--- src/rtl/instruction_fetch_pkg.sv ---
// instruction_fetch_pkg: fetch FSM state encodings and shared constants
package instruction_fetch_pkg;
  typedef enum logic [2:0] {
    FETCH_IDLE  = 3'd0,
    FETCH_REQ   = 3'd1,
    FETCH_HOLD  = 3'd2,
    FETCH_DRAIN = 3'd3,
    FETCH_FAULT = 3'd4
  } fetch_state_e;
  localparam logic [1:0] INSTR_ALIGN_MASK = 2'b11;
  localparam int RISCV_INSTR_WIDTH = 32;
endpackage

--- src/rtl/instruction_fetch_watchdog.sv ---
// instruction_fetch_watchdog: clearable counter flagging a memory response that never arrives
module instruction_fetch_watchdog #(
  parameter int timeout_cycles = 16
) (
  input  logic clk,
  input  logic rst,
  input  logic clear,
  input  logic enable,
  output logic expired
);
  localparam int W = $clog2(timeout_cycles);
  logic [W-1:0] count;
  assign expired = count == W'(timeout_cycles - 1);
  // count waiting cycles, saturating at the expiry value
  always_ff @(posedge clk) begin
    if (rst || clear) count <= '0;
    else if (enable && !expired) count <= count + 1'b1;
  end
endmodule

--- src/rtl/instruction_fetch.sv ---
// instruction_fetch: fetches one word per pc over req/rvalid and hands it to decode
module instruction_fetch
  import instruction_fetch_pkg::*;
#(
  parameter int addr_size      = 32,
  parameter int instr_size     = RISCV_INSTR_WIDTH,
  parameter int timeout_cycles = 16
) (
  input  logic                  clk,
  input  logic                  rst,
  input  logic [addr_size-1:0]  pc,
  output logic                  pc_latch,
  output logic                  mem_req,
  output logic [addr_size-1:0]  mem_addr,
  input  logic [instr_size-1:0] mem_rdata,
  input  logic                  mem_rvalid,
  input  logic                  flush,
  output logic [instr_size-1:0] instr,
  output logic [addr_size-1:0]  instr_pc,
  output logic                  instr_valid,
  input  logic                  instr_ready,
  output logic                  fault
);
  fetch_state_e state, state_next;
  logic expired;
  logic waiting;
  assign waiting = state == FETCH_REQ || state == FETCH_DRAIN;
  assign mem_req = waiting;
  instruction_fetch_watchdog #(.timeout_cycles(timeout_cycles)) u_watchdog (
    .clk(clk),
    .rst(rst),
    .clear(state == FETCH_IDLE),
    .enable(waiting && !mem_rvalid),
    .expired(expired)
  );
  // state register
  always_ff @(posedge clk) begin
    if (rst) state <= FETCH_IDLE;
    else state <= state_next;
  end
  // next state and the pc advance pulse; flush always wins over a decode accept
  always_comb begin
    state_next = state;
    pc_latch = state == FETCH_HOLD && instr_ready && !flush;
    case (state)
      FETCH_IDLE:  state_next = |(pc[1:0] & INSTR_ALIGN_MASK) ? FETCH_FAULT : FETCH_REQ;
      FETCH_REQ:   state_next = flush ? (mem_rvalid ? FETCH_IDLE : FETCH_DRAIN)
                              : mem_rvalid ? FETCH_HOLD : expired ? FETCH_FAULT : FETCH_REQ;
      FETCH_HOLD:  state_next = flush || instr_ready ? FETCH_IDLE : FETCH_HOLD;
      FETCH_DRAIN: state_next = mem_rvalid ? FETCH_IDLE : expired ? FETCH_FAULT : FETCH_DRAIN;
      FETCH_FAULT: state_next = FETCH_FAULT;
      default:     state_next = FETCH_IDLE;
    endcase
  end
  // address capture, response capture and registered status flags
  always_ff @(posedge clk) begin
    if (rst) begin
      mem_addr <= '0;
      instr <= '0;
      instr_pc <= '0;
      instr_valid <= 1'b0;
      fault <= 1'b0;
    end else begin
      if (state == FETCH_IDLE) mem_addr <= pc;
      if (state == FETCH_REQ && mem_rvalid && !flush) begin
        instr <= mem_rdata;
        instr_pc <= mem_addr;
      end
      instr_valid <= state_next == FETCH_HOLD;
      fault <= state_next == FETCH_FAULT;
    end
  end
endmodule

--- config.mk ---
export PLATFORM = asap7
export DESIGN_NAME = instruction_fetch
export DESIGN_NICKNAME = d
export VERILOG_FILES = /design/src/rtl/instruction_fetch_pkg.sv /design/src/rtl/instruction_fetch_watchdog.sv /design/src/rtl/instruction_fetch.sv
export SDC_FILE = /design/constraint.sdc
export NUM_CORES = 1
export LEC_CHECK = 0
export ABC_CLOCK_PERIOD_IN_PS = 500
export BUFFER_PORTS_ARGS = -buffer_cell BUFx2_ASAP7_75t_R
export CORE_UTILIZATION = 29
export CORNER = WC
export DETAILED_ROUTE_END_ITERATION = 16
export GPL_ROUTABILITY_DRIVEN = 0
export HOLD_SLACK_MARGIN = 10.0
export MAX_ROUTING_LAYER = M5
export PLACE_DENSITY = 0.49
export SETUP_SLACK_MARGIN = 10.0
export SLEW_MARGIN = 20
export SYNTH_ARGS = -nofsm -noshare
export SYNTH_HDL_FRONTEND = slang
export SYNTH_SLANG_ARGS = --single-unit
--- constraint.sdc ---
# times in ps, capacitances in fF
create_clock -name clk -period 500 [get_ports clk]
set_input_delay 75 -clock clk [delete_from_list [all_inputs] [get_ports clk]]
set_output_delay 75 -clock clk [all_outputs]
set_load 5 [all_outputs]
==> parameters.txt, run 1 <==
Parameter                              Value

Run status
  Run status ... finished, final reports clean

Cells and area
  Fillers ... 1162
  Final Instance Area ... 77.00 um^2
  Number of nets in the finished design ... 695
  FF/Latch Area ... 30.33 um^2
  Area of combinational cells with multiple inputs ... 23.50 um^2
  Share of post-route cells with drive strength above 1 ... 0.5794
  Antenna fix cells ... 0
  Layout area overhead ... 9.338%

Die
  Number of rows in the core area ... 57
  Initial core utilization ... 0.2942
  Die footprint ... 309.2 um^2
  Horizontal die dimension ... 17.58 um
  Ports ... 169
  Height of the die ... 17.58 um
  Core region area ... 239.3 um^2

Global routing
  Vias in the first global route ... 4310
  Maximum number of pins on one net before global-route repair ... 47
  Tot GR Track Use ... 0.07218
  Global-route wire length before repair ... 2154 um
  GRT Residual Overflow ... 0

Critical path
  Worst R2R Start ... state[2]
  Required time reported for the critical path endpoint ... 425 ps
  Worst path arrival time ... 376 ps
  Number of cells on the worst reg-to-reg path ... 4
  CP endpoint kind ... output port
  Critical Path Fanout Max ... 5
  Critical Path Start ... state[1]
  CP Class ... flip-flop to output port
  Startpoint kind of the worst setup timing path ... flip-flop
  Reg-to-reg slack, setup ... 49 ps
  FF-to-FF End ... instr[26]

Worst hold path
  WHS Path Cells ... 3
  Type of the most critical hold path ... input pin to flip-flop
  Hold path start ... rst
  Worst hold path endpoint ... state[2]

Clock network
  CTS Buf Count ... 9
  Max Buffers Root-to-Sink ... 2
  Clock tree root buffer cell ... BUFx4_ASAP7_75t_R
  CTS tree ... done
  Setup bufs post-CTS ... 0
  Total number of clock tree sinks ... 104
  Number of H-tree branching levels ... 3
  Clock-pin transition on the worst setup and hold timing paths ... 49 ps
  Later-pin clock latency in the skew report ... 99 ps

Power
  Power per standard cell area ... 5057 nW/um^2
  Leakage power ... 1.034 uW
  Worst IR drop on VDD ... 0.001229 V
  Final total power ... 389.4 uW

Synth
  Synth warn ... 1
  Area share of the largest cell type after synthesis ... 0.4306
  Distinct cell type count after synthesis ... 26
  Syn Std Cell Area ... 70.42 um^2
  Ranking of synthesized cells by area ... DFFHQNx1_ASAP7_75t_R, OA211x2_ASAP7_75t_R, BUFx2_ASAP7_75t_R
  Sequential cell area fraction in the yosys report ... 0.4306
  Syn Nets ... 637
  Synthesized area divided by synthesized cell count ... 0.1240 um^2
  Post-synthesis register bit count ... 104
  Count of mapped cells out of synthesis ... 568
  Cell taking the most area after synthesis ... DFFHQNx1_ASAP7_75t_R

Place
  Place WS ... 63.22 ps
  Placement-stage cell area ... 74.84 um^2
  Number of buffers added on ports ... 168
  HPWL after DPL ... 1030 um

Route
  Total via count after detailed routing ... 4463
  M3 wire length ... 578 um
  Routed length on M2 ... 588 um
  WL final ... 1396 um
  Initial detailed-routing violation count ... 75
  Post-route ant nets ... 0
  Drt pass-1 iters ... 4
  Routed wire length per instance ... 1.876 um
  Detail Route M4 WL ... 134 um
  Post-detailed-route DRC marker count ... 0
  Vias per std cell ... 5.999

STA
  Number of hold-slack violations in the final timing report ... 0
  Relative max-transition margin ... 0.4360
  Final total negative setup slack ... 0 ps
  Clock skew ... 9.336 ps
  Final worst hold slack ... 27.80 ps
  Worst Setup Slack, final ... 49.24 ps
  Max Clk Rate ... 2218 MHz
  Crit path time final ... 450.8 ps
  Measured slew at the worst slew-check pin ... 180.5 ps
  Unrepaired setup endpoints after global routing ... no
  Fin crit share ... 0.9015
  Final Max Tran Viols ... 0
  Setup-failing EPs final ... 0

Run
  Max Cap Violations ... 0
[placed cells by master, fill, tap and decap left out, drive strengths merged]
cell | synthesis | final
AND2 | 3 | 3
AND3 | 3 | 3
AND4 | 4 | 4
AND5 | 2 | 2
AO221 | 1 | 1
AOI21 | 1 | 1
BUF | 131 | 188
CKINVDC | 0 | 1
DFFHQN | 104 | 104
INV | 104 | 108
NAND2 | 33 | 33
NAND3 | 1 | 1
NOR2 | 7 | 7
NOR3 | 1 | 1
OA21 | 1 | 1
OA211 | 98 | 98
OA33 | 1 | 1
OAI21 | 2 | 2
OR2 | 64 | 64
OR3 | 4 | 4
OR4 | 1 | 1
OR5 | 1 | 1
XOR2 | 1 | 1
[power by group]
group / internal (uW) / total [uW] / switching [uW]
registers: 204 / 209 / 5.18
logic: 27.9 / 63.7 / 35.1
clock network: 47.2 / 117 / 69.5
[worst max path at each step]
stage                      endpoint  slack [ps]  cells after the start
after floorplan            instr[0]          96                      6
after global placement     instr[8]          65                      4
after detailed placement  instr[21]          63                      4
after CTS                  pc_latch          41                      4
after global routing       pc_latch          26                      4
final                      pc_latch          49                      4
[critical path: stages (launching register included)]
cell and delay (ps):
DFFHQNx1_ASAP7_75t_R 109, BUFx2_ASAP7_75t_R 54, NOR2x1_ASAP7_75t_R 23, AND4x1_ASAP7_75t_R 47
BUFx2_ASAP7_75t_R 45
[through the flow]
stage | util | cells
2_1_floorplan | - | 568
3_3_place_gp | 0.3127 | 728
3_5_place_dp | 0.3127 | 728
4_1_cts | 0.3217 | 744
5_1_grt | 0.3217 | 744
6_report | 0.3217 | 744
[cells by family after synthesis]
family,count (synthesis),synth area share
compound gates,104,0.1729
flops,104,0.4306
simple gates,124,0.1586
buf+inv,235,0.2356
xor+xnor,1,0.002277
[per-layer routing]
| metal | track usage | part of all wire | vias up |
|---|---|---|---|
| M1 | - | - | 1822 |
| M2 | 0.1265 | 0.42 | 2280 |
| M3 | 0.09716 | 0.41 | 267 |
| M4 | 0.02168 | 0.096 | 94 |
| M5 | 0.02961 | 0.068 | 0 |
| M6 | - | 0 | 0 |
| M7 | - | 0 | - |
[synthesized netlist by cell type (all sizes together)]
master and n:
NOR2 7, OA33 1, AO221 1, NAND2 33, OR5 1, OAI21 2, AND2 3, DFFHQN 104
NAND3 1, XOR2 1, AND5 2, OR4 1, OR2 64, OR3 4, AND4 4, AOI21 1
OA211 98, OA21 1, INV 104, BUF 131, AND3 3, NOR3 1
[sequential cells by signal, summed over array words and instances (netlist names)]
name              count
mem_addr             32
instr_pc             32
u_watchdog.count      4
instr                32
instr_valid           1
state                 3
[area by class of cell]
cell class / count / share of cell area
multi-input combinational: 229 / 0.3052
timing repair buffer: 178 / 0.1702
sequential: 104 / 0.3939
clock inverter: 5 / 0.009468
tap: 114 / 0.04317
clock buffer: 10 / 0.01761
inverter: 104 / 0.06041
[what timing repair did]
item | CTS | global route
resized for setup | 0 | 0
endpoints found under the hold margin | 2 | 0
hold buffers | 1 | 0
No activity file was read; power rests on OpenSTA's default activity.
==> run 2, diff against run 1 <==
CAP_MARGIN = 40   (was unset)
PLACE_DENSITY = 0.51   (was 0.49)
==> run 2 against run 1 <==
Register-to-register slack improved by 15 ps. Critical endpoint unchanged. Critical path depth unchanged. Worst hold slack improved by 1.7 ps. Via count increased by 1.7%. Final cell count decreased by 0.13%. Critical path type unchanged.
==> parameters.txt, run 2 (synthesized netlist as in run 1, its figures left out) <==
Parameter                              Value

Die
  Ports ... 169
  Number of rows in the core area ... 57
  Core region area ... 239.3 um^2
  Initial core utilization ... 0.2942
  Height of the die ... 17.58 um
  Horizontal die dimension ... 17.58 um
  Die footprint ... 309.2 um^2

Power
  Leakage power ... 1.039 uW
  Net load switching power ... 112.8 uW
  Power per standard cell area ... 5172 nW/um^2
  Fraction of power consumed by sequential logic ... 0.521
  Switch share ... 0.2819
  Portion of total power attributed to combinational logic ... 0.162
  Final total power ... 400.3 uW
  Int Power ... 286.4 uW
  Worst IR drop on VDD ... 0.001644 V
  Share of total power in the clock network ... 0.317

Cells and area
  Layout area overhead ... 9.897%
  Fillers ... 1134
  Number of nets in the finished design ... 693
  Area of combinational cells with multiple inputs ... 23.50 um^2
  Regs by FF count ... instr: 32 flops, instr_pc: 32 flops, mem_addr: 32 flops
  Finished Core Util ... 0.3233
  Commonest non-fill, non-tap cell in the layout ... BUFx2_ASAP7_75t_R
  FF/Latch Area ... 30.33 um^2
  Filler-free cell count of the finished design ... 743
  Share of post-route cells with drive strength above 1 ... 0.5787
  Antenna fix cells ... 0
  Most used cells in the layout excluding fill and tap cells ... BUFx2_ASAP7_75t_R, DFFHQNx1_ASAP7_75t_R, INVx1_ASAP7_75t_R

Worst hold path
  WHS Path Cells ... 3
  Hold path start ... rst
  Worst hold path endpoint ... state[2]
  Type of the most critical hold path ... input pin to flip-flop

STA
  Fin crit share ... 0.8871
  Unrepaired setup endpoints after global routing ... no
  Crit path time final ... 443.6 ps
  Final total negative setup slack ... 0 ps
  Clock skew ... 8.221 ps
  Final Max Tran Viols ... 0
  Final worst hold slack ... 29.55 ps
  Measured slew at the worst slew-check pin ... 183.7 ps
  Number of hold-slack violations in the final timing report ... 0
  Setup-failing EPs final ... 0
  Max Clk Rate ... 2254 MHz
  Relative max-transition margin ... 0.4260

Clock network
  Number of H-tree branching levels ... 3
  Number of hold buffers added after CTS ... 1
  Later-pin clock latency in the skew report ... 99 ps
  Total of cells resized after clock tree synthesis ... 0
  Setup bufs post-CTS ... 0
  Total number of clock tree sinks ... 104
  CTS Buf Count ... 9
  Clock-pin transition on the worst setup and hold timing paths ... 50 ps
  Max Buffers Root-to-Sink ... 2
  CTS tree ... done
  Clock tree root buffer cell ... BUFx4_ASAP7_75t_R

Route
  Post-route ant nets ... 0
  Drt pass-1 iters ... 4
  Routed length on M2 ... 605 um
  Total via count after detailed routing ... 4541
  Vias per std cell ... 6.112
  Initial detailed-routing violation count ... 110
  M3 wire length ... 577 um
  WL final ... 1422 um
  Routed wire length per instance ... 1.914 um
  Post-detailed-route DRC marker count ... 0
  Detail Route M4 WL ... 136 um

Critical path
  FF-to-FF End ... instr_pc[3]
  Slowest stage cell, crit path ... DFFHQNx1_ASAP7_75t_R
  CP endpoint kind ... output port
  Cells along the critical path ... BUFx2, NOR2x1, AND4x1, BUFx2
  Crit-path most repeated cell ... BUFx2_ASAP7_75t_R
  Number of cells on the worst reg-to-reg path ... 4
  Longest individual stage delay on the worst path ... 97 ps
  Worst path arrival time ... 369 ps
  CP Buf/Inv Count ... 2
  Required time reported for the critical path endpoint ... 425 ps
  Worst R2R Start ... state[0]
  CP Class ... flip-flop to output port
  Cell depth of the worst setup path ... 4
  Startpoint kind of the worst setup timing path ... flip-flop
  Reg-to-reg slack, setup ... 64 ps
  Cell family with most CP delay ... buffers and inverters
  Critical Path Fanout Max ... 7

Global routing
  Tot GR Track Use ... 0.07259
  GRT Residual Overflow ... 0
  Global-route wire length before repair ... 2186 um
  Maximum number of pins on one net before global-route repair ... 66
  Vias in the first global route ... 4456

Place
  Number of buffers added on ports ... 168
  Number of cells after detailed placement ... 726
  HPWL after DPL ... 1028 um

Run status
  Run status ... finished, final reports clean

Run
  Max Cap Violations ... 0
## run 2: cell count changes in the layout (fill, tap and decap cells not counted), sizes merged
cell and delta:
BUF -1, CKINVDC +1, INV -1
## run 2: through the flow
stage / instance area (um^2) / worst slack (ps)
floorplan: 70.42 / 96.07
global placement: 74.78 / 86.27
detailed placement: 74.78 / 80.14
CTS: 77.39 / 51.22
global route: 77.39 / 37.36
finish: 77.39 / 56.43
## run 2: metal layers
metal	global-route usage	part of all wire	vias to the layer above
M1	-	-	1819
M4	0.02002	0.096	101
M5	0.03027	0.072	0
M7	-	0	-
M6	-	0	0
M3	0.09549	0.41	289
M2	0.1311	0.43	2332
## run 2: power by group through the flow
stage	logic (uW)	clock network [uW]	registers [uW]
final	64.6	127	209
after global routing	67.8	137	209
after CTS	65.4	131	209
after detailed placement	65.0	0	217
after global placement	64.8	0	217
after floorplan	54.2	0	217
## run 2: final cells by class
type,instances,area share
Multi-Input combinational cell,229,0.3037
Tap cell,114,0.04295
Clock buffer,11,0.02016
Inverter,104,0.06010
Clock inverter,5,0.01262
Sequential cell,104,0.3919
Timing Repair Buffer,176,0.1686
## run 2: worst reg2reg max path: stages (launching register included)
cell and delay (ps):
DFFHQNx1_ASAP7_75t_R 117, INVx1_ASAP7_75t_R 48, AND5x1_ASAP7_75t_R 73, BUFx6f_ASAP7_75t_R 59
OA211x2_ASAP7_75t_R 116
## run 2: how the worst max path moves through the flow
stage / from / slack (ps) / end
floorplan: state[0] / 96 / instr[0]
finish: state[1] / 56 / pc_latch
global placement: mem_rvalid / 86 / instr[28]
global route: state[1] / 37 / pc_latch
CTS: state[1] / 51 / pc_latch
detailed placement: mem_rvalid / 80 / instr[27]
